**config.mk**
```make
export PLATFORM = ihp-sg13g2
export DESIGN_NAME = instr_encoder
export DESIGN_NICKNAME = d
export VERILOG_FILES = /design/src/rtl/instr_encoder.sv
export SDC_FILE = /design/constraint.sdc
export NUM_CORES = 1
export LEC_CHECK = 0
export ABC_AREA = 1
export BUFFER_PORTS_ARGS = -buffer_cell sg13g2_buf_2
export CAP_MARGIN = 10
export CORE_MARGIN = 24
export CORE_UTILIZATION = 40
export DETAILED_ROUTE_END_ITERATION = 7
export GPL_ROUTABILITY_DRIVEN = 0
export PLACE_DENSITY_LB_ADDON = 0.15
export RECOVER_POWER = 50
export SLEW_MARGIN = 25
export SYNTH_ARGS = -nofsm -noshare
export SYNTH_HDL_FRONTEND = slang
export SYNTH_SLANG_ARGS = --single-unit
export TNS_END_PERCENT = 20
```
**constraint.sdc**
```tcl
create_clock -name clk -period 3.6 [get_ports clk]
set_clock_uncertainty 0.2 [all_clocks]
set_input_delay 0.36 -clock clk [delete_from_list [all_inputs] [get_ports clk]]
set_output_delay 0.36 -clock clk [all_outputs]
set_load 0.1 [all_outputs]
```
**src/rtl/instr_encoder.sv**
```systemverilog
// instr_encoder: symbolic request -> 32-bit MIPS machine word, tagged with its
// word address and buffered in a small output FIFO.
// Optional feature macro: INSTR_ENCODER_LI_EN compiles in the `li` pseudo-op
// expansion (IDLE/EXPAND state machine). Without it, op 11 is illegal.
module instr_encoder #(
  parameter int          FIFO_DEPTH = 4,
  parameter logic [31:0] BASE_PC    = 32'h0000_3000
) (
  input  logic        clk,
  input  logic        reset,
  input  logic        req_valid,
  output logic        req_ready,
  input  logic [3:0]  req_op,
  input  logic [4:0]  req_rs,
  input  logic [4:0]  req_rt,
  input  logic [4:0]  req_rd,
  input  logic [4:0]  req_shamt,
  input  logic [31:0] req_imm,
  output logic        out_valid,
  input  logic        out_ready,
  output logic [31:0] out_instr,
  output logic [31:0] out_pc,
  output logic        err_illegal
);

  localparam int AW = (FIFO_DEPTH > 1) ? $clog2(FIFO_DEPTH) : 1;
  localparam int CW = AW + 1;

  localparam logic [3:0] OP_NOP = 4'd0,  OP_ADD = 4'd1,  OP_SUB = 4'd2,
                         OP_SLL = 4'd3,  OP_JR  = 4'd4,  OP_ORI = 4'd5,
                         OP_LW  = 4'd6,  OP_SW  = 4'd7,  OP_BEQ = 4'd8,
                         OP_LUI = 4'd9,  OP_JAL = 4'd10;
`ifdef INSTR_ENCODER_LI_EN
  localparam logic [3:0] OP_LI  = 4'd11;
`endif

  localparam logic [5:0] OPC_ORI = 6'b001101, OPC_LW  = 6'b100011,
                         OPC_SW  = 6'b101011, OPC_BEQ = 6'b000100,
                         OPC_LUI = 6'b001111, OPC_JAL = 6'b000011;

  // FIFO storage and bookkeeping
  logic [31:0]   mem_instr [FIFO_DEPTH];
  logic [31:0]   mem_pc    [FIFO_DEPTH];
  logic [AW-1:0] wr_ptr, rd_ptr;
  logic [CW-1:0] count;
  logic [31:0]   next_pc;

  logic        fifo_free, accept, pop, push;
  logic [31:0] push_word;
  logic [31:0] enc_word;
  logic        enc_legal;

  assign fifo_free = count < CW'(FIFO_DEPTH);
  assign out_valid = count != '0;
  assign pop       = out_valid && out_ready;
  assign accept    = req_valid && req_ready;
  assign out_instr = mem_instr[rd_ptr];
  assign out_pc    = mem_pc[rd_ptr];

`ifdef INSTR_ENCODER_LI_EN
  typedef enum logic {IDLE, EXPAND} state_t;
  state_t      state, state_nx;
  logic        li_two;
  logic [4:0]  li_rt;
  logic [15:0] li_lo;
`endif

  // Field packing for the request currently on the input
  always_comb begin
    enc_word  = '0;
    enc_legal = 1'b1;
`ifdef INSTR_ENCODER_LI_EN
    li_two    = 1'b0;
`endif
    case (req_op)
      OP_NOP: enc_word = '0;
      OP_ADD: enc_word = {6'b0, req_rs, req_rt, req_rd, req_shamt, 6'b100000};
      OP_SUB: enc_word = {6'b0, req_rs, req_rt, req_rd, req_shamt, 6'b100010};
      OP_SLL: enc_word = {6'b0, 5'd0, req_rt, req_rd, req_shamt, 6'b000000};
      OP_JR:  enc_word = {6'b0, req_rs, 15'd0, 6'b001000};
      OP_ORI: enc_word = {OPC_ORI, req_rs, req_rt, req_imm[15:0]};
      OP_LW:  enc_word = {OPC_LW,  req_rs, req_rt, req_imm[15:0]};
      OP_SW:  enc_word = {OPC_SW,  req_rs, req_rt, req_imm[15:0]};
      OP_BEQ: enc_word = {OPC_BEQ, req_rs, req_rt, req_imm[15:0]};
      OP_LUI: enc_word = {OPC_LUI, 5'd0, req_rt, req_imm[15:0]};
      OP_JAL: enc_word = {OPC_JAL, req_imm[25:0]};
`ifdef INSTR_ENCODER_LI_EN
      // Zero upper half -> single ori; otherwise lui first, ori only if low half nonzero
      OP_LI: begin
        if (req_imm[31:16] == 16'd0) begin
          enc_word = {OPC_ORI, 5'd0, req_rt, req_imm[15:0]};
        end else begin
          enc_word = {OPC_LUI, 5'd0, req_rt, req_imm[31:16]};
          li_two   = req_imm[15:0] != 16'd0;
        end
      end
`endif
      default: enc_legal = 1'b0;
    endcase
  end

`ifdef INSTR_ENCODER_LI_EN
  // State register
  always_ff @(posedge clk) begin
    if (!reset) state <= IDLE;
    else        state <= state_nx;
  end

  // Next state: EXPAND holds until the ori word finds a free slot
  always_comb begin
    state_nx = state;
    case (state)
      IDLE:    if (accept && enc_legal && li_two) state_nx = EXPAND;
      EXPAND:  if (fifo_free) state_nx = IDLE;
      default: state_nx = IDLE;
    endcase
  end

  // Outputs: FIFO write select and request acceptance
  always_comb begin
    push      = 1'b0;
    push_word = enc_word;
    case (state)
      IDLE:    push = accept && enc_legal;
      EXPAND: begin
        push      = fifo_free;
        push_word = {OPC_ORI, li_rt, li_rt, li_lo};
      end
      default: push = 1'b0;
    endcase
  end

  assign req_ready = reset && (state == IDLE) && fifo_free;

  // Remember the li target and low half for the second word
  always_ff @(posedge clk) begin
    if (!reset) begin
      li_rt <= '0;
      li_lo <= '0;
    end else if (accept) begin
      li_rt <= req_rt;
      li_lo <= req_imm[15:0];
    end
  end
`else
  logic unused_imm;
  assign unused_imm = ^req_imm[31:26];

  // Only IDLE exists: every accepted legal op writes one word
  always_comb begin
    push      = accept && enc_legal;
    push_word = enc_word;
  end

  assign req_ready = reset && fifo_free;
`endif

  // Illegal-op pulse, one cycle after the accepting edge
  always_ff @(posedge clk) begin
    if (!reset) err_illegal <= 1'b0;
    else        err_illegal <= accept && !enc_legal;
  end

  // FIFO and address counter; storage cleared so the head reads 0 / BASE_PC out of reset
  always_ff @(posedge clk) begin
    if (!reset) begin
      wr_ptr  <= '0;
      rd_ptr  <= '0;
      count   <= '0;
      next_pc <= BASE_PC;
      for (int i = 0; i < FIFO_DEPTH; i++) begin
        mem_instr[i] <= '0;
        mem_pc[i]    <= BASE_PC;
      end
    end else begin
      if (push) begin
        mem_instr[wr_ptr] <= push_word;
        mem_pc[wr_ptr]    <= next_pc;
        wr_ptr            <= wr_ptr + AW'(1);
        next_pc           <= next_pc + 32'd4;
      end
      if (pop) rd_ptr <= rd_ptr + AW'(1);
      count <= count + CW'(push) - CW'(pop);
    end
  end

endmodule

```
# Word-level counts from Yosys, hierarchy flattened
# Memories as Yosys holds them, arrays and structs flattened. A register that Yosys moved wholly into a read port is not among the register bits.
# Cells that the tools add are included.
[op_classes] eq_ne=10 add_sub_neg=5 reduce_logical=11 n_mux=16 magnitude_cmp=1
[ops] op="32-bit case mux with 10 select lines" count=1
[ops] op="32-bit two-way mux" count=2
[ops] op="32-bit OR reduction" count=2
[ops] op="32-bit by 3-bit adder with 32-bit output (second input constant)" count=1
[ops] op="4-bit by 3-bit == test with 1-bit output (second input constant)" count=4
[ops] op="4-bit == test (second input constant)" count=3
[ops] op="2-bit two-way mux" count=6
[ops] op="11-bit OR reduction" count=1
[ops] op="4-bit by 2-bit == test with 1-bit output (second input constant)" count=2
[ops] op="1-bit two-way mux" count=7
[ops] op="1-bit logical AND" count=5
[ops] op="2-bit by 1-bit adder with 2-bit output (second input constant)" count=2
[ops] op="4-bit by 1-bit == test with 1-bit output (second input constant)" count=1
[ops] op="4-bit zero test" count=1
[ops] op="3-bit by 1-bit adder with 3-bit output" count=1
[ops] op="3-bit less-than comparator (second input constant)" count=1
[ops] op="3-bit nonzero test" count=1
[ops] op="3-bit by 1-bit subtractor with 3-bit output" count=1
[ops] op="1-bit zero test" count=1
[word_totals] memories=2 mem_bits_rw=256 output_inout_bits=67 inputBits=60 register_bits=40
[mem_list] name="mem_instr" words=4 width=32 rd=1 rd_ports_with_merged_regs=1 write_ports=4 line_no="42" source="logic [31:0] mem_instr [FIFO_DEPTH];"
[mem_list] name="mem_pc" words=4 width=32 rd=1 rd_ports_with_merged_regs=1 write_ports=4 line_no="43" source="logic [31:0] mem_pc [FIFO_DEPTH];"

# Depth between registers and ports, before layout
# Gate-level depths: netlist of run 1.
[logic_depth] word_depth=9 mapped_depth=14 mapped_depth_nobuf=12

# Worst setup path before layout of run 1
# Ideal clock, no wire load.
[synth_timing] path_type="input to register" start="input reset" end="register next_pc[27]" arrival_time_ns=1.805 setup_slack_ns=1.475 path_buffers=1 stages=12 setup_ns=0.120 path_cell_list="inv_4 nor2_2 nand2_2 nor2_2 buf_8 nand3_1 nor3_2 nand4_1 nor3_2 nand2_2 nand2_1 nor2b_2"
[synth_via] elab_chain_cells=3
[synth_lines] element="from (decl)" line_no="10" source="input logic reset,"
[synth_lines] element="1-bit logical AND" line_no="155" source="assign req_ready = reset && fifo_free;"
[synth_lines] element="via req_ready" line_no="12" source="output logic req_ready,"
[synth_lines] element="1-bit logical AND" line_no="56" source="assign accept = req_valid && req_ready;"
[synth_lines] element="1-bit logical AND" line_no="151" source="push = accept && enc_legal;"
[synth_lines] element="to (signal assigned)" line_no="180" source="next_pc <= next_pc + 32'd4;"
[synth_lines] element="to (decl)" line_no="46" source="logic [31:0] next_pc;"
# The timed path passes the listed nets, and every way through them passes these cells.
# A chain may end at the register's enable or synchronous reset.

==> results of run 1 <==
[metrics by stage]
step | worst slack (ns) | cells | utilization [%]
after global routing | 0.539 | 1956 | 50.0
after detailed placement | 0.601 | 1905 | 46.6
final | 0.777 | 1956 | 50.0
after global placement | 0.658 | 1905 | 46.6
after floorplan | 1.48 | 1756 | -
after CTS | 0.756 | 1956 | 50.2
[worst max-delay path, delay by kind of cell]
family | cells | cell delay [ns]
buf+inv | 7 | 1.58
simple gates | 6 | 0.79
compound gates | 1 | 0.05
[per-layer routing]
layer	up-vias	GRT usage, %	wire length (um)
Metal5	-	0	0
Metal4	0	0	549
Metal3	96	13.0	23000
Metal2	4874	18.4	26700
Metal1	5848	-	-
[path summary, 6_finish.rpt]
kind / depth (start not counted) / start / end / slack, ns
max: 14 / req_valid / mem_pc[0][18]$_SDFFCE_PN0P_ / 0.78
max reg2reg: 13 / count[2]$_SDFF_PN0_ / mem_pc[0][18]$_SDFFCE_PN0P_ / 0.96
min: 2 / reset / next_pc[12]$_SDFFE_PN1P_ / 0.07
min reg2reg: 2 / mem_pc[0][15]$_SDFFCE_PN0P_ / mem_pc[0][15]$_SDFFCE_PN0P_ / 0.09
[cell families after synthesis]
group | after synthesis | synth area share (%)
compound gates | 469 | 18.7
mux | 5 | 0.383
buf+inv | 194 | 5.50
flops | 284 | 58.7
other cells | 2 | 0.0613
simple gates | 516 | 16.5
xor+xnor | 1 | 0.0613
[cell usage after synthesis (8+ instances only)]
cell / instances / area (sq um)
sg13g2_nand2b_1: 8 / 72.6
sg13g2_nand2_1: 382 / 2770
sg13g2_nor2_1: 66 / 479
sg13g2_dfrbpq_1: 284 / 13900
sg13g2_a22oi_1: 92 / 998
sg13g2_buf_2: 8 / 72.6
sg13g2_a21oi_1: 144 / 1310
sg13g2_nor3_1: 30 / 272
sg13g2_inv_1: 86 / 468
sg13g2_buf_1: 97 / 704
sg13g2_o21ai_1: 228 / 2070
[power groups by stage]
| stage | combinational [uW] | sequential [uW] | clock (uW) |
|---|---|---|---|
| after floorplan | 951 | 4420 | 0 |
| after global placement | 1330 | 4430 | 0 |
| after detailed placement | 1340 | 4430 | 0 |
| after CTS | 1340 | 4390 | 2760 |
| after global routing | 1430 | 4400 | 2880 |
| final | 1310 | 4390 | 2730 |
[final cells by class]
type	count	area (sq um)
Clock buffer	49	2030
Clock inverter	1	10.9
Fill cell	3425	29000
Inverter	87	479
Multi-Input combinational cell	991	8440
Sequential cell	284	13900
Tie cell	287	2080
Timing Repair Buffer	257	2040
[flip-flops by register name, summed over array words and instances, names as in the netlist, named ones only]
| register | flops |
|---|---|
| next_pc | 30 |
| mem_pc | 120 |
| rd_ptr | 2 |
| mem_instr | 124 |
| err_illegal | 1 |
| count | 3 |
| wr_ptr | 2 |
[cell usage in the layout (no fill, tap or decap), types with 2 or more instances in the layout]
cell             count
sg13g2_a22oi_1      92
sg13g2_nor3_1       32
sg13g2_nand2_2       2
sg13g2_a221oi_1      2
sg13g2_nand4_1       2
sg13g2_a21o_1        2
sg13g2_nor4_1        2
sg13g2_nor2b_1       6
sg13g2_a21oi_1     144
sg13g2_and3_1        3
sg13g2_o21ai_1     228
sg13g2_inv_4         2
sg13g2_buf_1       164
sg13g2_dfrbpq_1    284
sg13g2_mux2_1        5
sg13g2_nand2_1     383
sg13g2_tiehi       284
sg13g2_tielo         3
sg13g2_inv_1        86
sg13g2_buf_16       40
sg13g2_and2_1        3
sg13g2_buf_2        92
sg13g2_nor2_1       67
sg13g2_nand3_1       6
sg13g2_buf_8         9
sg13g2_nand2b_1      8
[what timing repair did]
item,in CTS,in global routing
setup endpoints to repair,0,0
hold buffers,1,0
endpoints found under the hold margin,1,0
==> run summary, run 1 <==
The proportion of power drawn by flip-flops and latches was 52.1%; the number of max-fanout violations in the final report was 0. The die boundary height is 291 um, and the routed wire length is 50300 um. Clock-pin slew was measured on the worst setup and hold paths at 0.03 ns. The floorplan step defined a die boundary enclosing 84900 sq um. From left edge to right edge, the die measures 291 um. The analysis attributes to net switching a power of 2030 uW. The worst-path cell with the longest stage delay is sg13g2_nor2_1.

The average instance in the mapped netlist occupies 16.1 sq um. For the violation count after the first detailed-routing iteration, the log shows 472. Once placement finished, the instance area stood at 27000 sq um. The number of failing hold endpoints at the final stage is 0, and the required time at the worst-slack endpoint is 3.57 ns. The number of antenna diodes in the final layout is 0. The tools report the cell-internal power as 6400 uW.

The run gives 1 as the total number of yosys warnings. The max-slew violation count came out at 0. In this run, CTS created clock tree buffers numbering 45. The total via count in the routed design was 10800; the total setup violations reported at the end of the flow was 0. Counting distinct cell types in the post-synthesis netlist gives 30. Global routing used 7.74% of the available tracks. For the clock insertion delay at the later pin of the skew report, the log shows 0.31 ns.

The path class of the tightest hold or removal check is input pin to register. The number of detailed-route iterations in the first pass was 4; the number of flip-flops and latches in the synthesized netlist was 284. The H-tree depth came out at 3. Summed over all layers, the global routing overflow is 0. Setup repair after global routing left no endpoint under its margin.

The signal on the critical path passes through dlygate4sd3_1, buf_2, nand2_1, nor2_1, inv_1, buf_1, nor2_1, nand2_1, inv_1, nor2_1, buf_1, buf_1, nand2_1, o21ai_1. At the worst endpoint, the arrival time is 2.79 ns. The number of tapcells was 0; the worst supply voltage drop on vdd was 0.00681 V. For the number of global-route vias before repair, the log shows 11400.

For this run, the leading register cell type out of synthesis is sg13g2_dfrbpq_1. The floorplan has 63 rows. The actual slew at the worst max-slew pin works out to 0.527 ns. The count of nets left with antenna violations once routing finished came out at 0. Delay of the slowest critical-path stage: 0.40 ns. For the largest net degree at the start of global routing, the log shows 9. STA classifies the critical path endpoint as a register. For this design the top-level I/O count stands at 127. The setup path with the least slack is of type input pin to register. The core outline area is 58000 sq um. The cell count after synthesis came out at 1471. After detailed routing, the average wire length per cell comes to 25.7 um. The number of antenna violations at the first check in global routing came out at 0. Normalized max-slew margin: 79.0%. Sum of internal, switching and leakage power: 8430 uW. Of the synthesized area, sequential elements account for 58.7%. For the net count of the finished layout, the log shows 2013. TritonCTS built the clock tree. Once the clock tree was built, the resizer swapped 0 gates to a different size. STA classifies the critical path startpoint as an input pin. The power per standard cell area is 291 nW/um^2. The fraction of layout cells with a size suffix above 1 is 7.57%, and the largest buffer count on any clock path is 3. For this configuration, the core starts out at a cell density of 40.9%. Of the total power, combinational logic draws 15.5%.

Summing all non-filler instances in the final layout gives an area of 29000 sq um. For this run, design rule violations remaining after detail routing come to 0. Hold timing on the final database bottoms out at a slack of 0.0692 ns. The largest driver fanout on the critical path is 8, and the HPWL after detailed placement is 38800 um. For the final routed database, the setup TNS stands at 0 ns. Layout overhead on the synthesized area: 22.4%.

The cell sitting at the root of the clock tree is a sg13g2_buf_8. The tool flagged a number of max-cap violations equal to 0. In this run the tool buffered the top-level ports with 117 buffer cells. The first global-routing pass estimated 77600 um of wire. The final period utilization works out to 78.4%.

For this design, the sink count on the clock tree is 284. The detail-routed via count per cell was 5.53; the mapped cell area was 23700 sq um. The leakage power summed over all cells is 1.93 uW, and the final period demand of the worst path is 2.82 ns.

The flow ran to the end, and the final reports show no timing, DRC or antenna violations. Derived from the worst setup path, the maximum achievable clock frequency is 354 MHz. Per report_power, the clock group accounts for 32.4% of the total. The net switching fraction of the power came out at 24.1%. Post-CTS timing repair inserted 0 buffers for setup.
No activity file was read; power rests on OpenSTA's default activity.
==> inputs of run 2 (changes only) <==
- clock period: 3.6 -> 2.6 ns (I/O delays scaled with it)
==> run 2 against run 1 <==
Net effect: highest routed layer is now Metal5; critical path depth up 1; routed wire length up 2.8%; register-to-register slack got worse by 0.45 ns; count of clock-buffer cells in the layout did not move.
==> run summary, run 2 (synthesis results as in run 1) <==
The DRC violation count after routing was 0 (unchanged). The run gives 0.0608 ns (-0.00835 ns) as the worst slack on hold paths. The number of antenna violations at the first check in global routing was 0 (unchanged); the core outline area was 58000 sq um (unchanged). Walking the worst path, the cells encountered are dlygate4sd3_1, buf_2, inv_4, nor2_2, nand2_2, nor2_2, inv_1, nor2_1, nand2_1, inv_1, nor2_2, buf_1, buf_1, nand2_1, o21ai_1. For the count of buffers added by post-CTS timing repair for setup, the log shows 0 (unchanged).

The top cell types in the final layout, fill and taps aside, are sg13g2_nand2_1, sg13g2_dfrbpq_1, sg13g2_tiehi. The largest register by flop count is mem_instr. The clock transition at the registers of the reported paths came out at 0.02 ns (about the same).

The leading cell type in the layout, fill and taps excluded was sg13g2_nand2_1. The logs give 0 ns (unchanged) for the setup TNS and 0 (unchanged) for the count of antenna diodes in the layout. The routed wire length per instance was 26.2 um (+1.8%); the number of max-fanout violations in the final report was 0 (unchanged). Detail-routed via count per cell: 5.59 (+1.0%). STA classifies the critical path startpoint as an input pin. The run gives 7.90% (+0.17 points) as the global-route usage over all layers.

The run gives 990 um (+80%) as the wire length on Metal4. For the largest net degree at the start of global routing, the log shows 9 (unchanged). The critical path capture point type was a register. The cell family contributing the most delay on the critical path was buffers and inverters.

The H-tree depth was 3 (unchanged); the required time at the worst-slack endpoint was 2.57 ns (-1.00 ns). The max-slew violation count is 0 (unchanged). The number of clock sinks was 284 (unchanged). The maximum clock frequency is 420 MHz, and the wire length on Metal3 is 23700 um (+2.8%). The final standard cell area without fillers was 29200 sq um (+0.69%).

The combined buffer and inverter count along the critical path is 7 (unchanged), and the number of cell rows is 63 (unchanged). For the max capacitance violation total, the log shows 0 (unchanged). The library cell used as clock root buffer was sg13g2_buf_8. The flip-flop count of the largest register, all copies and words added came out at 124 (unchanged). Setup repair after global routing left no endpoint under its margin. The initial standard-cell utilization of the core is 40.9% (unchanged). The actual slew at the worst max-slew pin was 0.477 ns (-0.0502 ns); the die boundary height was 291 um (unchanged). The count of input and output buffers was 117 (unchanged). The tools report the number of global-route vias before repair as 11400 (+0.35%). The data arrival time of the critical path is 2.36 ns (-0.43 ns).

The fraction of layout cells with a size suffix above 1 was 7.44% (-0.12 points); the width of the chip was 291 um (unchanged). For the number of tapcells, the log shows 0 (unchanged). The area growth from synthesis to layout is 23.2%.

Violation count after the first detailed-routing iteration: 512 (+8.5%). The wire length on Metal2 was 27000 um (+1.0%); the final period utilization was 91.6%. For the number of failing hold endpoints at the final stage, the log shows 0 (unchanged).

The HPWL after detailed placement is 39400 um (+1.7%). TritonCTS built the clock tree. The leakage power summed over all cells was 1.92 uW (-0.45%); the final period demand of the worst path was 2.38 ns. Largest driver fanout on the critical path: 8 (unchanged). For the cell count after placement, the log shows 1922 (+0.89%).

The number of detailed-route iterations in the first pass was 4 (unchanged). By instance count, the cell type seen most on the critical path is sg13g2_nor2_2. The area enclosed by the die boundary is 84900 sq um (unchanged). The highest metal layer with signal wires was Metal5.

In this run the worst hold path is classified as input pin to register. The critical path in this run is classified as input pin to register. The final cell count without fillers was 1975 (+0.97%).

The worst supply voltage drop on vdd came out at 0.00718 V (+5.3%). For the total via count in the routed design, the log shows 11000 (+2.0%). For the worst setup slack after layout, the log shows 0.219 ns (-0.558 ns). The delay of the slowest critical-path stage works out to 0.37 ns (-0.03 ns).

Global route total overflow: 0 (unchanged). The largest buffer count on any clock path is 3 (unchanged). The post-place instance area was 27200 sq um (+0.83%). In the final layout, the registers with the most flip-flops are mem_instr: 124 flops, mem_pc: 120 flops, next_pc: 30 flops. The remaining number of nets flagged by the antenna check after routing was 0 (unchanged). The power per standard cell area is 402 nW/um^2 (+38%), and the total I/O pin count is 127 (unchanged). The net count of the finished layout was 2032 (+0.94%); the routed wire length was 51700 um (+2.8%).

The normalized max-slew margin is 81.0% (+2.0 points), and the minimum setup slack after placement is 0.172 ns (-0.429 ns). Worst-path cell with the longest stage delay: sg13g2_dlygate4sd3_1. The flow ran to the end, and the final reports show no timing, DRC or antenna violations.

The tools report the global-route wire length before repair as 79000 um (+1.7%). Total clock buffers created by CTS: 45 (unchanged). Layout filler cell count: 3402 (-0.67%). The total setup violations reported at the end of the flow was 0 (unchanged).

For the clock insertion delay at the later pin of the skew report, the log shows 0.31 ns (about the same).
[run 2: timing repair]
| item | in CTS | in global routing |
|---|---|---|
| setup endpoints to repair | 0 | 11 |
| hold endpoints to repair | 4 | 0 |
| hold buffers | 3 | 0 |
| gates resized for setup | 0 | 2 |
[run 2: layout make-up]
type / instances / area [sq um] / area share (%)
Sequential cell: 284 / 13900 / 47.7
Multi-Input combinational cell: 991 / 8460 / 29.0
Timing Repair Buffer: 276 / 2230 / 7.63
Tie cell: 287 / 2080 / 7.13
Clock buffer: 49 / 2030 / 6.94
Inverter: 87 / 479 / 1.64
Clock inverter: 1 / 10.9 / 0.0373
[run 2: per-stage QoR]
stage / power, uW / utilization, %
CTS: 11800 / 50.6
finish: 11700 / 50.4
global route: 12100 / 50.4
detailed placement: 8030 / 47.0
global placement: 8020 / 47.0
floorplan: 7430 / -
[run 2: worst register-to-register path, stage delays in order (launching register included)]
cell,delay [ns]
sg13g2_dfrbpq_1,0.19
sg13g2_nor2_2,0.13
sg13g2_nand2_2,0.08
sg13g2_nor2_2,0.09
sg13g2_inv_1,0.16
sg13g2_nor2_1,0.13
sg13g2_nand2_1,0.08
sg13g2_inv_1,0.20
sg13g2_nor2_2,0.16
sg13g2_buf_1,0.22
sg13g2_buf_1,0.20
sg13g2_nand2_1,0.06
sg13g2_o21ai_1,0.06
[run 2: path summary, 6_finish.rpt]
kind / from / endpoint / slack (ns) / cells past startpoint
max: reset / mem_pc[0][18]$_SDFFCE_PN0P_ / 0.22 / 15
min: req_imm[2] / mem_instr[2][2]$_SDFFCE_PN0P_ / 0.06 / 4
max reg2reg: count[2]$_SDFF_PN0_ / mem_pc[0][18]$_SDFFCE_PN0P_ / 0.51 / 12
min reg2reg: mem_pc[3][25]$_DFFE_PP_ / mem_pc[3][25]$_DFFE_PP_ / 0.09 / 2
[run 2: per-layer routing]
| metal | up-vias | GRT usage [%] |
|---|---|---|
| Metal5 | - | 0 |
| Metal1 | 5879 | - |
| Metal3 | 147 | 13.4 |
| Metal2 | 5003 | 18.6 |
| Metal4 | 4 | 0.0606 |
[run 2: power breakdown]
group	internal, uW	switching [uW]	total, uW
combinational	351	1500	1850
sequential	6040	44.5	6080
clock	2480	1320	3810
==> inputs of run 3 (changes only) <==
- PLACE_DENSITY: not set -> 0.62
- PLACE_DENSITY_LB_ADDON: 0.15 -> not set
==> run 3 against run 2 <==
Net effect: routed wire length down 3.0%; non-clock buffer count down 7; die area unchanged; combinational power about the same; sequential share of layout area up 0.14 points; via count down 0.35%; power down 0.43%; core utilization down 0.15 points; flip-flop and latch count unchanged.
==> run summary, run 3 (synthesis results as in run 1) <==
The tools report the category of the worst setup path launch point as an input pin. The number of cell rows is 63 (unchanged). The worst reg2reg path depth works out to 11 (-1).

The worst supply voltage drop on vdd was 0.00667 V (-7.1%). The logs give 0 (unchanged) for the number of failing hold endpoints at the final stage and 2.39 ns (+0.03 ns) for the data arrival time of the critical path. The number of global-route vias before repair was 11500 (+0.59%); the width of the chip was 291 um (unchanged).

The highest-utilization routing layer at the global route stage is Metal2. In this run the critical register-to-register path is captured at next_pc[27]$_SDFFE_PN0P_. Area enclosed by the die boundary: 84900 sq um (unchanged). Leaving out fill and tap cells, the most frequent cells in the layout are sg13g2_nand2_1, sg13g2_dfrbpq_1, sg13g2_tiehi.

The H-tree depth was 3 (unchanged). The global-route track usage on Metal3 is 13.3% (-0.15 points), and the DRC violation count after routing is 0 (unchanged). Termination of the worst setup path: next_pc[27]$_SDFFE_PN0P_. The fraction of layout cells with a size suffix above 1 is 7.62% (+0.18 points), and the number of tapcells is 0 (unchanged). The total I/O pin count is 127 (unchanged), and the final period demand of the worst path is 2.40 ns (+0.0206 ns). The run gives 38800 um (-1.7%) as the HPWL after detailed placement. The cell family contributing the most delay on the critical path is simple AND/OR/NAND/NOR gates. Global-route wire length before repair: 78000 um (-1.2%).

The Metal2 routing resource usage after global routing is 18.1% (-0.55 points), and the number of cells upsized or downsized after cts is 0 (unchanged). The number of antenna violations at the first check in global routing was 0 (unchanged). The routed wire length was 50100 um (-3.0%); the maximum clock frequency was 416 MHz (-0.86%). The tightest min-delay check is of the input pin to register type. The flip-flop count of the largest register, all copies and words added was 124 (unchanged). Critical path depth in cells: 14 (-1).

The normalized max-slew margin is 80.7% (-0.24 points). Library cell used as clock root buffer: sg13g2_buf_8. The power per standard cell area came out at 402 nW/um^2 (-0.13%). The total setup violations reported at the end of the flow is 0 (unchanged). The logs give 7 (+3) for the number of detailed-route iterations in the first pass and 3 (unchanged) for the largest buffer count on any clock path. The number of max-fanout violations in the final report was 0 (unchanged). The run gives 0 (unchanged) as the remaining number of nets flagged by the antenna check after routing.

The run finished with clean final reports. For the worst-case register-to-register setup slack, the log shows 0.46 ns (-0.05 ns). The logs give 9 (unchanged) for the largest net degree at the start of global routing and 11000 (-0.35%) for the total via count in the routed design. The die boundary height was 291 um (unchanged); the combined buffer and inverter count along the critical path was 4 (-3). Core outline area: 58000 sq um (unchanged).

The tools report the Metal4 usage in global routing as 0% (-0.061 points). The actual slew at the worst max-slew pin was 0.483 ns (+0.00599 ns). The critical path goes through dlygate4sd3_1, buf_2, inv_4, nor2_2, nand2_2, nor2_2, buf_1, nand3_1, nor3_1, nand4_1, nor3_2, nand2_2, nand2_1, nor2b_2.

The tools report the layout filler cell count as 3346 (-1.6%). The global route total overflow was 0 (unchanged); the violation count after the first detailed-routing iteration was 505 (-1.4%). The net count of the finished layout was 2025 (-0.34%); the clock insertion delay at the later pin of the skew report was 0.30 ns (about the same).

Required time at the worst-slack endpoint: 2.58 ns (about the same). The max-slew violation count is 0 (unchanged), and the global-route usage over all layers is 7.73% (-0.18 points). The final period utilization works out to 92.4% (+0.79 points). For the initial standard-cell utilization of the core, the log shows 40.9% (unchanged). The type of the worst setup path was input pin to register. The run gives 1.94 uW (+0.69%) as the leakage power summed over all cells. The largest registers in the layout are mem_instr: 124 flops, mem_pc: 120 flops, next_pc: 30 flops.

On the critical path, the stage with the largest delay is an instance of sg13g2_nand4_1. The largest driver fanout on the critical path was 7 (-1); the minimum setup slack after placement was 0.186 ns (+0.0141 ns). Max capacitance violation total: 0 (unchanged). The post-place instance area was 27100 sq um (-0.40%); the worst setup slack after layout was 0.198 ns (-0.0206 ns). Counting flops per register, the top entry is mem_instr. The clock transition at the registers of the reported paths is 0.03 ns (about the same), and the final standard cell area without fillers is 29100 sq um (-0.30%). Leaving out fill and tap cells, the most frequent cell in the layout is sg13g2_nand2_1. From synthesis to final layout, the design area changed by 22.9%. The launch point of the critical path is reset. The count of input and output buffers is 117 (unchanged). Setup repair after global routing left no endpoint under its margin. The run gives 45 (unchanged) as the total clock buffers created by CTS. TritonCTS built the clock tree. The routed wire length per instance is 25.5 um (-2.7%), and the detail-routed via count per cell is 5.59 (about the same).

The delay of the slowest critical-path stage was 0.35 ns (-0.02 ns); the count of antenna diodes in the layout was 0 (unchanged). The setup TNS came out at 0 ns (unchanged). The worst register-to-register path begins at count[2]$_SDFF_PN0_.

The number of clock sinks came out at 284 (unchanged). The critical path capture point type is a register.
## run 3: area by class of cell
type / count / area (sq um) / area share (%)
Multi-Input combinational cell: 991 / 8460 / 29.1
Timing Repair Buffer: 269 / 2140 / 7.35
Inverter: 87 / 479 / 1.65
Sequential cell: 284 / 13900 / 47.8
Clock buffer: 49 / 2030 / 6.96
Tie cell: 287 / 2080 / 7.16
Clock inverter: 1 / 10.9 / 0.0374
## run 3: worst reg2reg max path, delay by kind of cell (launching register included)
kind	cells	stage delay [ns]
and+or+nand+nor	10	1.43
DFF	1	0.20
buffers and inverters	1	0.20
## run 3: how the worst min path moves through the flow
stage,start,end,slack [ns],cells past startpoint
6_report,req_imm[4],mem_instr[2][4]$_SDFFCE_PN0P_,0.06,4
5_1_grt,req_imm[0],mem_instr[1][0]$_SDFFCE_PN0P_,0.05,4
4_1_cts,req_imm[0],mem_instr[1][0]$_SDFFCE_PN0P_,0.04,4
3_5_place_dp,mem_pc[3][3]$_DFFE_PP_,mem_pc[3][3]$_DFFE_PP_,0.08,2
3_3_place_gp,mem_pc[3][3]$_DFFE_PP_,mem_pc[3][3]$_DFFE_PP_,0.08,2
2_1_floorplan,mem_instr[0][10]$_SDFFCE_PN0P_,mem_instr[0][10]$_SDFFCE_PN0P_,0.07,2
## run 3: power by group
| part | internal [uW] | switching (uW) |
|---|---|---|
| Sequential | 6040 | 44.0 |
| Combinational | 344 | 1480 |
| Clock | 2480 | 1300 |
## run 3: repair_timing
action                                 4_1_cts  5_1_grt
setup buffers                                0        0
hold buffers                                 2        0
endpoints found under the hold margin        6        0
## run 3: metal layers
layer,vias to the layer above,wire length (um)
Metal4,0,707
Metal3,133,23400
Metal1,5862,-
Metal2,4999,26100
Metal5,-,0
## run 3: through the flow
| stage | total power [uW] | hold WS [ns] | utilization (%) | instances |
|---|---|---|---|---|
| floorplan | 7430 | 0.0680 | - | 1756 |
| global placement | 7970 | 0.0768 | 46.8 | 1916 |
| detailed placement | 7990 | 0.0813 | 46.8 | 1916 |
| CTS | 11800 | 0.0383 | 50.4 | 1968 |
| global route | 12100 | 0.0453 | 50.2 | 1968 |
| finish | 11700 | 0.0617 | 50.2 | 1968 |
